**src/rtl/bsg_fifo_small_pkg.sv**
```systemverilog
// Shared helpers for the small counted FIFO: pointer/count widths and the
// modulo-els pointer increment used for non-power-of-two depths.
package bsg_fifo_small_pkg;

   // Pointer width, never narrower than one bit.
   function automatic int bsg_fifo_small_ptr_w(input int els);
      int w;
      w = $clog2(els);
      return (w < 1) ? 1 : w;
   endfunction

   // Count width: must hold values 0..els inclusive.
   function automatic int bsg_fifo_small_cnt_w(input int els);
      return $clog2(els + 1);
   endfunction

   // Wraps at els-1 rather than at a power of two.
   function automatic int bsg_fifo_small_ptr_inc(input int ptr, input int els);
      return (ptr == els - 1) ? 0 : ptr + 1;
   endfunction

endpackage

```
**src/rtl/bsg_fifo_small_tracker.sv**
```systemverilog
// Write/read pointer and occupancy tracker for bsg_fifo_1r1w_small_counted.
// Callers must never enqueue when full or dequeue when empty.
module bsg_fifo_small_tracker
   import bsg_fifo_small_pkg::*;
#(
   parameter  int els_p    = 2,
   localparam int ptr_w_lp = bsg_fifo_small_ptr_w(els_p),
   localparam int cnt_w_lp = bsg_fifo_small_cnt_w(els_p)
) (
   input  logic                clk_i,
   input  logic                reset_i,
   input  logic                enq_i,
   input  logic                deq_i,
   output logic [ptr_w_lp-1:0] wptr_o,
   output logic [ptr_w_lp-1:0] rptr_o,
   output logic [cnt_w_lp-1:0] count_o,
   output logic                full_o,
   output logic                empty_o
);

   logic [ptr_w_lp-1:0] wptr_q, wptr_d;
   logic [ptr_w_lp-1:0] rptr_q, rptr_d;
   logic [cnt_w_lp-1:0] count_q, count_d;

   always_comb begin
      wptr_d  = wptr_q;
      rptr_d  = rptr_q;
      count_d = count_q;
      if (enq_i) wptr_d = ptr_w_lp'(bsg_fifo_small_ptr_inc(int'(wptr_q), els_p));
      if (deq_i) rptr_d = ptr_w_lp'(bsg_fifo_small_ptr_inc(int'(rptr_q), els_p));
      // Simultaneous enq/deq leaves the count untouched.
      if (enq_i && !deq_i) count_d = count_q + cnt_w_lp'(1);
      else if (!enq_i && deq_i) count_d = count_q - cnt_w_lp'(1);
   end

   always_ff @(posedge clk_i or posedge reset_i) begin
      if (reset_i) begin
         wptr_q  <= '0;
         rptr_q  <= '0;
         count_q <= '0;
      end else begin
         wptr_q  <= wptr_d;
         rptr_q  <= rptr_d;
         count_q <= count_d;
      end
   end

   assign wptr_o  = wptr_q;
   assign rptr_o  = rptr_q;
   assign count_o = count_q;
   assign full_o  = (count_q == cnt_w_lp'(els_p));
   assign empty_o = (count_q == '0);

   a_no_overflow: assert property (@(posedge clk_i) disable iff (reset_i)
      !(enq_i && !deq_i && full_o))
      else $error("tracker overflow");

   a_no_underflow: assert property (@(posedge clk_i) disable iff (reset_i)
      !(deq_i && empty_o))
      else $error("tracker underflow");

endmodule

```
**src/rtl/bsg_fifo_1r1w_small_counted.sv**
```systemverilog
// Small 1R1W FIFO, any depth >= 2, with occupancy count and almost-full flag.
// Optional zero-latency empty bypass when BSG_FIFO_SMALL_BYPASS_EN is defined.
module bsg_fifo_1r1w_small_counted
   import bsg_fifo_small_pkg::*;
#(
   parameter int width_p            = 8,
   parameter int els_p              = 2,
   parameter int afull_thresh_p     = els_p - 1,
   parameter int ready_THEN_valid_p = 0
) (
   input  logic                                     clk_i,
   input  logic                                     reset_i,
   input  logic                                     v_i,
   output logic                                     ready_o,
   input  logic [width_p-1:0]                       data_i,
   output logic                                     v_o,
   output logic [width_p-1:0]                       data_o,
   input  logic                                     yumi_i,
   output logic [bsg_fifo_small_cnt_w(els_p)-1:0]   count_o,
   output logic                                     almost_full_o
);

   localparam int ptr_w_lp = bsg_fifo_small_ptr_w(els_p);
   localparam int cnt_w_lp = bsg_fifo_small_cnt_w(els_p);

   logic [width_p-1:0]  mem_q [els_p];
   logic [ptr_w_lp-1:0] wptr, rptr;
   logic [cnt_w_lp-1:0] count;
   logic                full, empty;
   logic                enq, bypass_take;
   logic                trk_enq, trk_deq;

   // Reset gates ready so nothing is accepted while the FIFO is held in reset.
   assign ready_o = ~reset_i & ~full;

   always_comb begin
      enq = v_i & ready_o;
      if (ready_THEN_valid_p != 0) enq = v_i;
   end

`ifdef BSG_FIFO_SMALL_BYPASS_EN
   // An entry arriving at an empty FIFO and taken the same cycle is never stored.
   assign bypass_take = empty & enq & yumi_i;
   assign v_o         = ~empty | (v_i & ready_o);
   assign data_o      = empty ? data_i : mem_q[rptr];
`else
   assign bypass_take = 1'b0;
   assign v_o         = ~empty;
   assign data_o      = mem_q[rptr];
`endif

   assign trk_enq = enq & ~bypass_take;
   assign trk_deq = yumi_i & ~bypass_take;

   bsg_fifo_small_tracker #(
      .els_p (els_p)
   ) u_tracker (
      .clk_i   (clk_i),
      .reset_i (reset_i),
      .enq_i   (trk_enq),
      .deq_i   (trk_deq),
      .wptr_o  (wptr),
      .rptr_o  (rptr),
      .count_o (count),
      .full_o  (full),
      .empty_o (empty)
   );

   always_ff @(posedge clk_i) begin
      if (trk_enq) mem_q[wptr] <= data_i;
   end

   assign count_o       = count;
   assign almost_full_o = (count >= cnt_w_lp'(afull_thresh_p));

   a_els_legal: assert property (@(posedge clk_i) els_p >= 2)
      else $error("els_p must be >= 2");

   a_thresh_legal: assert property (@(posedge clk_i)
      (afull_thresh_p >= 1) && (afull_thresh_p <= els_p))
      else $error("afull_thresh_p out of range");

   a_no_overflow: assert property (@(posedge clk_i) disable iff (reset_i)
      !((ready_THEN_valid_p != 0) && v_i && !ready_o))
      else $error("v_i while ready_o=0");

   a_no_underflow: assert property (@(posedge clk_i) disable iff (reset_i)
      !(yumi_i && !v_o))
      else $error("yumi_i while v_o=0");

endmodule

```
**config.mk**
```make
export PLATFORM = asap7
export DESIGN_NAME = bsg_fifo_1r1w_small_counted
export DESIGN_NICKNAME = d
export VERILOG_FILES = /design/src/rtl/bsg_fifo_small_pkg.sv /design/src/rtl/bsg_fifo_small_tracker.sv /design/src/rtl/bsg_fifo_1r1w_small_counted.sv
export SDC_FILE = /design/constraint.sdc
export NUM_CORES = 1
export LEC_CHECK = 0
export BUFFER_PORTS_ARGS = -buffer_cell BUFx2_ASAP7_75t_R
export CAP_MARGIN = 20
export CORE_ASPECT_RATIO = 0.75
export CORE_MARGIN = 1
export CORE_UTILIZATION = 48
export CORNER = BC
export CTS_BUF_LIST = BUFx8_ASAP7_75t_R BUFx16f_ASAP7_75t_R
export CTS_CLUSTER_DIAMETER = 25
export DETAILED_ROUTE_END_ITERATION = 8
export PLACE_DENSITY = 0.72
export SLEW_MARGIN = 10
export SYNTH_ARGS = -nofsm -noshare
export SYNTH_HDL_FRONTEND = slang
export SYNTH_HIERARCHICAL = 1
export SYNTH_MINIMUM_KEEP_SIZE = 0
export SYNTH_SLANG_ARGS = --single-unit
```
**constraint.sdc**
```tcl
# times in ps, capacitances in fF
create_clock -name clk_i -period 228 [get_ports clk_i]
set_clock_uncertainty 20 [all_clocks]
set_input_delay 22.8 -clock clk_i [delete_from_list [all_inputs] [get_ports clk_i]]
set_output_delay 22.8 -clock clk_i [all_outputs]
set_load 3 [all_outputs]
```
== Yosys cells after proc, flatten, opt, wreduce, memory -nomap -nowiden ==
Memory sizes are Yosys's and may differ from the RTL's.
Cells that the tools add are included.

* Flip-flop bits (word level): 4
* RAM bits: 16
* Bits of input ports: 12
* Output and inout bits: 13
* Word-level logic and storage cells: 27
* Memories kept: 1

* Add/subtract/negate cells: 4
* Magnitude comparators: 1
* Equality and inequality tests: 1
* Mux-type cells: 6
* Bitwise gates (word level): 5
* Reductions and logical operators: 6

{| class="wikitable"
|+ Memories
! name !! depth !! bits a word !! read ports !! clocked after memory_dff !! wr ports !! line !! RTL
|-
| mem_q || 2 || 8 || 1 || 0 || 1 || bsg_fifo_1r1w_small_counted.sv:26 || <nowiki>logic [width_p-1:0] mem_q [els_p];</nowiki>
|}

{| class="wikitable"
|+ Operators with widths
! kind !! count
|-
| two-way mux 1 bit || 4
|-
| two-way mux 2 bit || 2
|-
| inverter 1 bit || 3
|-
| adder 1 bit, second input constant || 2
|-
| adder 2 x 1 -> 2 bit, second input constant || 1
|-
| bitwise AND 1 bit || 2
|-
| equality test 2 bit, second input constant || 1
|-
| >= comparator 2 x 1 -> 1 bit, second input constant || 1
|-
| logical AND 1 bit || 2
|-
| logical NOT 1 bit || 2
|-
| logical NOT 2 bit || 1
|-
| nonzero test 2 bit || 1
|-
| subtractor 2 x 1 -> 2 bit, second input constant || 1
|}

== Depth between registers and ports, before layout ==
Gate-level depths: netlist (run 1).

* Depth after elaboration: 8
* Mapped depth: 8
* Mapped depth without buffers: 7

== Hierarchy ==
The synthesis (run 1) kept the hierarchy.

{| class="wikitable"
|+ By module, submodules not included
! module !! instances !! cells an instance !! area an instance (µm²) !! sequential area each (µm²)
|-
| bsg_fifo_1r1w_small_counted || 1 || 93 || 11.052 || 4.666
|-
| bsg_fifo_small_tracker || 1 || 25 || 3.353 || 1.516
|}

== Worst setup path after synthesis (run 1) ==
OpenSTA, ideal clock, no wires.

* Path kind: reg2reg
* Start: register u_tracker.count_q[1] (netlist: u_tracker/count_o[1])
* End: register u_tracker.count_q[1] (netlist: u_tracker/count_o[1])
* Setup time: 14.9 ps
* Arrival time: 210.2 ps
* Required time: 193.1 ps
* Path slack: -17.1 ps
* Cell stages (with the launch flop): 9
* Path buffers: 1
* Clock period less this slack: 245.1 ps
* Cell sequence: DFFASRHQNx1 -> INVx1 -> AND2x2 -> NOR2x2 -> BUFx3 -> AND2x2 -> OA211x2 -> INVx1 -> AND4x2

* Word-level cells in the longest chain between the ends: 7
* Elaborated cells on any way between the ends: 12
* Those cells by class: add/sub (2); eq/ne (1); mux (2); bitwise (3); reduce/logical (4)

{| class="wikitable"
|+ Ends and longest elaborated chain
! element !! line !! RTL
|-
| from (decl) || bsg_fifo_small_tracker.sv:23 || <nowiki>logic [cnt_w_lp-1:0] count_q, count_d;</nowiki>
|-
| from (signal assigned) || bsg_fifo_small_tracker.sv:44 || <nowiki>count_q <= count_d;</nowiki>
|-
| equality test 2 bit (*) || bsg_fifo_small_tracker.sv:51 || <nowiki>assign full_o = (count_q == cnt_w_lp'(els_p));</nowiki>
|-
| via full || bsg_fifo_1r1w_small_counted.sv:29 || <nowiki>logic full, empty;</nowiki>
|-
| inverter 1 bit (*) || bsg_fifo_1r1w_small_counted.sv:34 || <nowiki>assign ready_o = ~reset_i & ~full;</nowiki>
|-
| bitwise AND 1 bit (*) || bsg_fifo_1r1w_small_counted.sv:34 ||
|-
| via ready_o || bsg_fifo_1r1w_small_counted.sv:14 || <nowiki>output logic ready_o,</nowiki>
|-
| bitwise AND 1 bit (*) || bsg_fifo_1r1w_small_counted.sv:37 || <nowiki>enq = v_i & ready_o;</nowiki>
|-
| via enq || bsg_fifo_1r1w_small_counted.sv:30 || <nowiki>logic enq, bypass_take;</nowiki>
|-
| logical NOT 1 bit || bsg_fifo_small_tracker.sv:33 || <nowiki>else if (!enq_i && deq_i) count_d = count_q - cnt_w_lp'(1);</nowiki>
|-
| logical AND 1 bit || bsg_fifo_small_tracker.sv:33 ||
|-
| nonzero test 2 bit (no line) || n/a ||
|}

The timed path passes the listed nets; every way through them passes the cells marked *. The select of a mux whose other input is x is not followed.
A chain may end at the register's enable or synchronous reset.

== Final worst setup path (run 1) ==
* Start: register u_tracker.rptr_q (netlist: u_tracker/rptr_o)
* End: output port data_o[7]

* Word-level cells in the longest chain between the ends: 1

{| class="wikitable"
|+ Ends and longest elaborated chain
! element !! line !! RTL
|-
| from (decl) || bsg_fifo_small_tracker.sv:22 || <nowiki>logic [ptr_w_lp-1:0] rptr_q, rptr_d;</nowiki>
|-
| from (signal assigned) || bsg_fifo_small_tracker.sv:43 || <nowiki>rptr_q <= rptr_d;</nowiki>
|-
| memory read (2 x 8 bit) || n/a ||
|-
| to (decl) || bsg_fifo_1r1w_small_counted.sv:17 || <nowiki>output logic [width_p-1:0] data_o,</nowiki>
|}

No other way between the ends.

==> results of run 1 <==
stage by stage:
stage / power, mW / std cells
4_1_cts: 0.855 / 193
3_5_place_dp: 0.729 / 177
2_1_floorplan: 0.640 / 121
6_report: 0.850 / 193
5_1_grt: 0.879 / 193
3_3_place_gp: 0.726 / 177
synth_stat cells:
| cell type | n | area [um^2] |
|---|---|---|
| INVx1 | 25 | 1.09 |
| DFFHQNx1 | 16 | 4.67 |
| NAND2x1 | 9 | 0.787 |
| AND3x1 | 8 | 0.700 |
| AND4x1 | 8 | 0.816 |
| AO21x1 | 8 | 0.700 |
| AO21x2 | 8 | 0.816 |
| OA21x2 | 8 | 0.816 |
| AND2x2 | 5 | 0.437 |
| DFFASRHQNx1 | 4 | 1.52 |
| XNOR2x2 | 4 | 0.642 |
| BUFx2 | 2 | 0.146 |
| INVx2 | 2 | 0.117 |
| OR4x1 | 2 | 0.204 |
| AND4x2 | 1 | 0.117 |
| BUFx3 | 1 | 0.0875 |
| BUFx6f | 1 | 0.146 |
| NOR2x2 | 1 | 0.146 |
| OA211x2 | 1 | 0.117 |
| OR2x2 | 1 | 0.0875 |
| OR3x1 | 1 | 0.0875 |
| OR4x2 | 1 | 0.117 |
| TIEHIx1 | 1 | 0.0437 |
worst paths after layout:
path / from / end / cells past startpoint
setup / recovery: u_tracker/rptr_o / data_o[7] / 4
max in group asynchronous: reset_i / u_tracker/wptr_o / 5
hold reg to reg: mem_q[0][6] / mem_q[0][6] / 2
setup reg to reg: u_tracker/count_o[1] / u_tracker/count_o[1] / 7
hold / removal: yumi_i / u_tracker/rptr_o / 3
min in group asynchronous: reset_i / u_tracker/rptr_o / 5
layer usage:
metal / share of wire (%) / global-route usage [%]
M7: 0 / 0
M3: 43 / 11.1
M6: 0 / 0
M5: 5.0 / 2.74
M4: 13 / 3.22
M2: 39 / 12.7
sequential cells by signal, indices dropped and copies added, names as in the netlist:
register           count
mem_q                 16
u_tracker/count_o      2
u_tracker/rptr_o       1
u_tracker/wptr_o       1
power by group:
group	switching [mW]	total, mW	internal [mW]	leakage (nW)
Sequential	0.0380	0.288	0.250	2.99
Combinational	0.214	0.440	0.225	7.39
Clock	0.0430	0.122	0.0793	0.609
Total	0.295	0.850	0.554	11.0
cell type report:
type | count | area share (%)
sequential | 20 | 32.9
tie | 4 | 0.932
clock buffer | 4 | 3.73
timing repair buffer | 38 | 14.9
tap | 34 | 5.28
multi-input combinational | 66 | 35.7
inverter | 27 | 6.52
critical path: stages, from the launching register on:
cell         delay (ps)
DFFASRHQNx1          44
INVx1                42
NAND2x1              19
OA21x2               18
BUFx2                17
logic make-up after synthesis:
logic type                Yosys count
DFF                                20
AOI/OAI and AO/OA                  25
buffers and inverters              31
and+or+nand+nor                    37
xor gates and xnor gates            4
other                               1
==> metrics.yaml, run 1 <==
critical_path:
  crit_required_ps: 185
  start_kind: "flip-flop"
  r2r_slack_ps: 28
  cp-end-kind: "primary output"
  worstPathMaxFanout: 16
  crit_type: "reg2out"
  worstPathArrival_ps: 178
logic_synthesis:
  mappedNetlistArea_um2: 14.4
  synthSimpleGateAreaFrac_pct: 24.3
  synth_compound_area_share_pct: 17.0
  synth_cell_types: 23
  synth-seq-cells: 20
  netlist_instances: 118
  yosysSeqAreaShare_pct: 42.9
  yosysWarnings: 33
  synth_adder_area_share_pct: 0
  avgSynthCellArea_um2: 0.122
  yosys.area_share.xor_xnor_pct: 4.45
  synth_comb_area_leader: "simple AND/OR/NAND/NOR gates"
die:
  start_util_pct: 50.1
  num_io_pins: 25
  coreArea_um2: 28.8
  die_x_um: 8.33
  row_count: 17
  die_h_um: 6.74
  dieArea_um2: 56.1
cts:
  clk_pin_slew_ps: 12
  cts_tree: "done"
  numClockSinks: 20
  cts-root-buf: "BUFx8"
  post-cts-setup-buffers: 0
  clk_latency_ps: 34
  cts-buffers-inserted: 3
  clock_path_buffers: 2
  holdBufCountCts: 12
  cts_resized: 0
  htreeDepth: 1
global_routing:
  grt_pass1_wl_um: 413
  grt_pass1_vias: 1024
  grt_max_degree: 19
  gr-usage-all-layers_pct: 6.01
  grt-ovfl-total: 0
route:
  final_antenna_net_count: 0
  wl_per_cell_um: 1.24
  m4_wirelength_um: 30
  m2_length_um: 94
  via_count: 1070
  wl_m3_um: 102
  first_iter_violations: 29
  wirelength_um: 240
  drc: 0
  vias_per_cell: 5.54
  first_pass_iters: 2
cells_and_area:
  fin_area_um2: 18.8
  multiInputGateArea_um2: 6.71
  diodes: 0
  area_growth_pct: 30.4
  nNetsFinal: 172
  ff_latch_area_um2: 6.18
  post_route_cells_drive_above_1_share_pct: 47.2
  final_cell_mix: "36 x BUFx2, 24 x INVx1, 16 x DFFHQNx1, 9 x NAND2x1"
  final_common_cell: "BUFx2"
  fillers: 170
  final_util_pct: 65.3
sta:
  rsz0062_at_grt: "no"
  slew_viol_final: 0
  fmax_ghz: 4.53
  whs_ps: 2.91
  post-route-min-period_ps: 221
  hold_viol_final: 0
  worstMarginPinSlew_ps: 101
  period_share_pct: 96.9
  fin_ws_ps: 7.11
  setup_viol: 0
  tns_ps: 0
  relSlewSlack_pct: 68.5
placed_design:
  placed_cell_area_um2: 17.2
  io_buffers: 24
  gp_congestion: 0.476
  dp_hpwl_um: 185
  place_ws_ps: 29.6
status:
  outcome: "finished clean"
worst_hold_path:
  min_path_type: "in2reg"
power_and_ir_drop:
  vdd_ir_drop_max_mv: 7.08
  leakage_nw: 11.0
  powerDensity_mw_per_mm2: 45200
job:
  maxCapViolCount: 0
Note: power is estimated with default switching activity, not from simulation.
==> inputs of run 2 (changes only) <==
ABC_AREA = 1   (was default)
CORE_UTILIZATION = 50   (was 48)
MAX_ROUTING_LAYER = M5   (was default)
PLACE_DENSITY = 0.73   (was 0.72)
==> run 2 against run 1 <==
  * Critical path depth stayed put
  * Critical path type unchanged
  * Setup slack better by 0.83 ps
  * Routed wire length is 14% higher
  * Highest routed layer unchanged
  * Area after synthesis is 24% higher
==> metrics.yaml, run 2 <==
sta:
  rsz0062_at_grt: "no"
  tns_ps: 0
  relSlewSlack_pct: 80.5
  setup_viol: 0
  period_share_pct: 96.5
  post-route-min-period_ps: 220
  whs_ps: 0.420
  worstMarginPinSlew_ps: 62.5
  hold_viol_final: 0
  fin_ws_ps: 7.94
  fmax_ghz: 4.54
  slew_viol_final: 0
logic_synthesis:
  synth_top_area_share_pct: 26.2
  synth-seq-cells: 20
  avgSynthCellArea_um2: 0.133
  yosysMostFrequentCell: "NOR2x1"
  mappedNetlistArea_um2: 17.8
  synth_cell_types: 24
  netlist_instances: 134
  synthFlopType: "DFFHQNx1"
  yosysWarnings: 33
  yosysSeqAreaShare_pct: 34.7
  async_flop_share_pct: 20.0
  synth_common_cells: "32 x NOR2x1, 21 x INVx1, 18 x AOI21x1"
  netlist_top_cells_area: "DFFHQNx1 26%, NOR2x1 16%, AOI21x1 12%"
  synth_top_area_cell: "DFFHQNx1"
placed_design:
  place_ws_ps: 20.7
  gp_congestion: 0.511
  dp_hpwl_um: 216
  placed_cell_area_um2: 20.4
  io_buffers: 24
route:
  first_pass_iters: 2
  vias_per_cell: 5.40
  wl_per_cell_um: 1.25
  drc: 0
  first_iter_violations: 23
  final_antenna_net_count: 0
  via_count: 1182
  wirelength_um: 273
die:
  num_io_pins: 25
  coreArea_um2: 33.3
  die_x_um: 8.89
  row_count: 18
  dieArea_um2: 63.7
  die_h_um: 7.17
  start_util_pct: 53.4
critical_path:
  slowest_delay_ps: 63
  crit_path_top_delay_cell: "DFFASRHQNx1"
  cp_num_buf_inv: 2
  r2r_start: "u_tracker/count_o[0]"
  worstPathMaxFanout: 6
  reg2reg_to: "u_tracker/wptr_o"
  r2r_slack_ps: 19
  start_kind: "flip-flop"
  cp-end-kind: "primary output"
  worstPathArrival_ps: 177
  crit_family: "flip-flops"
  crit_type: "reg2out"
  crit_chain: "INVx6 > NOR2x1 > NOR2x2 > BUFx2"
  crit_required_ps: 185
  rr_worst_depth: 5
cells_and_area:
  final_util_pct: 67.3
  diodes: 0
  area_growth_pct: 26.0
  fillers: 167
  final_common_cell: "BUFx2"
  final_cell_mix: "43 x BUFx2, 32 x NOR2x1, 21 x INVx1, 18 x AOI21x1, 16 x DFFHQNx1"
  nNetsFinal: 196
  fin_area_um2: 22.4
  top_register: "mem_q"
  largest_reg_flops: 16
  post_route_cells_drive_above_1_share_pct: 40.4
power_and_ir_drop:
  intPower_uw: 545
  p_sw_uw: 412
  power_frac_comb_pct: 57.1
  swShare_pct: 43.1
  powerDensity_mw_per_mm2: 42700
  vdd_ir_drop_max_mv: 9.59
  seq_power_share_pct: 31.6
  leakage_nw: 12.1
  p_clk_share_pct: 11.3
cts:
  clk_latency_ps: 34
  cts-root-buf: "BUFx8"
  clock_path_buffers: 2
  numClockSinks: 20
  post-cts-setup-buffers: 0
  clk_pin_slew_ps: 12
  cts_tree: "done"
  cts-buffers-inserted: 3
  htreeDepth: 1
global_routing:
  grt-ovfl-total: 0
  grt_pass1_vias: 1170
  gr-usage-all-layers_pct: 7.86
  grt_max_degree: 18
  grt_pass1_wl_um: 489
worst_hold_path:
  min_path_type: "in2async"
job:
  maxCapViolCount: 0
status:
  outcome: "finished clean"
## run 2: cell types whose count changed in the layout (fill, tap and decap cells not counted), moves of 3 or more
| cell | previous run | this run |
|---|---|---|
| AND3x1 | 8 | 0 |
| AND4x1 | 8 | 0 |
| AO21x2 | 8 | 0 |
| AOI21x1 | 0 | 18 |
| BUFx2 | 36 | 43 |
| INVx1 | 24 | 21 |
| NAND2x1 | 9 | 0 |
| NOR2x1 | 0 | 32 |
| NOR2x2 | 1 | 11 |
| OA21x2 | 8 | 0 |
## run 2: worst max-delay path by stage
stage                         startpoint                    to  slack [ps]  cells after the start
global placement    u_tracker/count_o[0]      u_tracker/wptr_o          22                      5
finish              u_tracker/count_o[0]               ready_o           8                      4
global route        u_tracker/count_o[0]               ready_o           2                      4
floorplan           u_tracker/count_o[0]  u_tracker/count_o[1]           9                      8
detailed placement  u_tracker/count_o[0]           mem_q[1][7]          21                      6
CTS                 u_tracker/count_o[0]               ready_o           8                      4
## run 2: logic make-up after synthesis
kind of cell	count (synthesis)	share of synthesized area, %
AOI/OAI and AO/OA	28	17.0
DFF	20	34.7
and+or+nand+nor	50	32.4
xor gates and xnor gates	4	3.77
other	1	0.246
buffers and inverters	31	11.8
## run 2: area by class of cell
cell class	count	area (um^2)	area share, %
clock buffer	3	0.525	2.34
multi-input combinational	82	9.48	42.3
tap	36	1.05	4.68
clock inverter	1	0.0729	0.325
timing repair buffer	47	3.54	15.8
inverter	26	1.40	6.24
tie	4	0.175	0.780
sequential	20	6.18	27.6
## run 2: stage by stage
| stage | total power, mW | instances |
|---|---|---|
| after floorplan | 0.753 | 137 |
| after global placement | 0.844 | 196 |
| after detailed placement | 0.852 | 196 |
| after CTS | 0.964 | 219 |
| after global routing | 0.992 | 219 |
| final | 0.957 | 219 |
## run 2: timing repair
action / in CTS / in global routing
endpoints found under the hold margin: 22 / 0
hold buffers: 19 / 0
resized for setup: 0 / 0
## run 2: power by group through the flow
stage	Combinational [mW]	Sequential, mW	Clock, mW
after floorplan	0.450	0.303	0
after global placement	0.538	0.306	0
after detailed placement	0.544	0.308	0
after CTS	0.552	0.303	0.109
after global routing	0.573	0.307	0.113
final	0.547	0.302	0.108
## run 2: metal layers
layer | vias to the layer above | global-route usage, % | wire length, um | share of wire (%)
M3 | 46 | 12.7 | 139 | 51
M6 | 0 | - | 0 | 0
M2 | 629 | 12.4 | 107 | 39
M4 | 17 | 2.23 | 14 | 5.1
M7 | - | - | 0 | 0
M5 | 0 | 1.82 | 12 | 4.4
M1 | 490 | - | - | -
## run 2: worst reg2reg max path, stage delays in order, from the launching register on
cell and delay [ps]:
DFFASRHQNx1 63, INVx6 16, NOR2x1 21, NOR3x2 23, BUFx6f 25, XNOR2x2 29
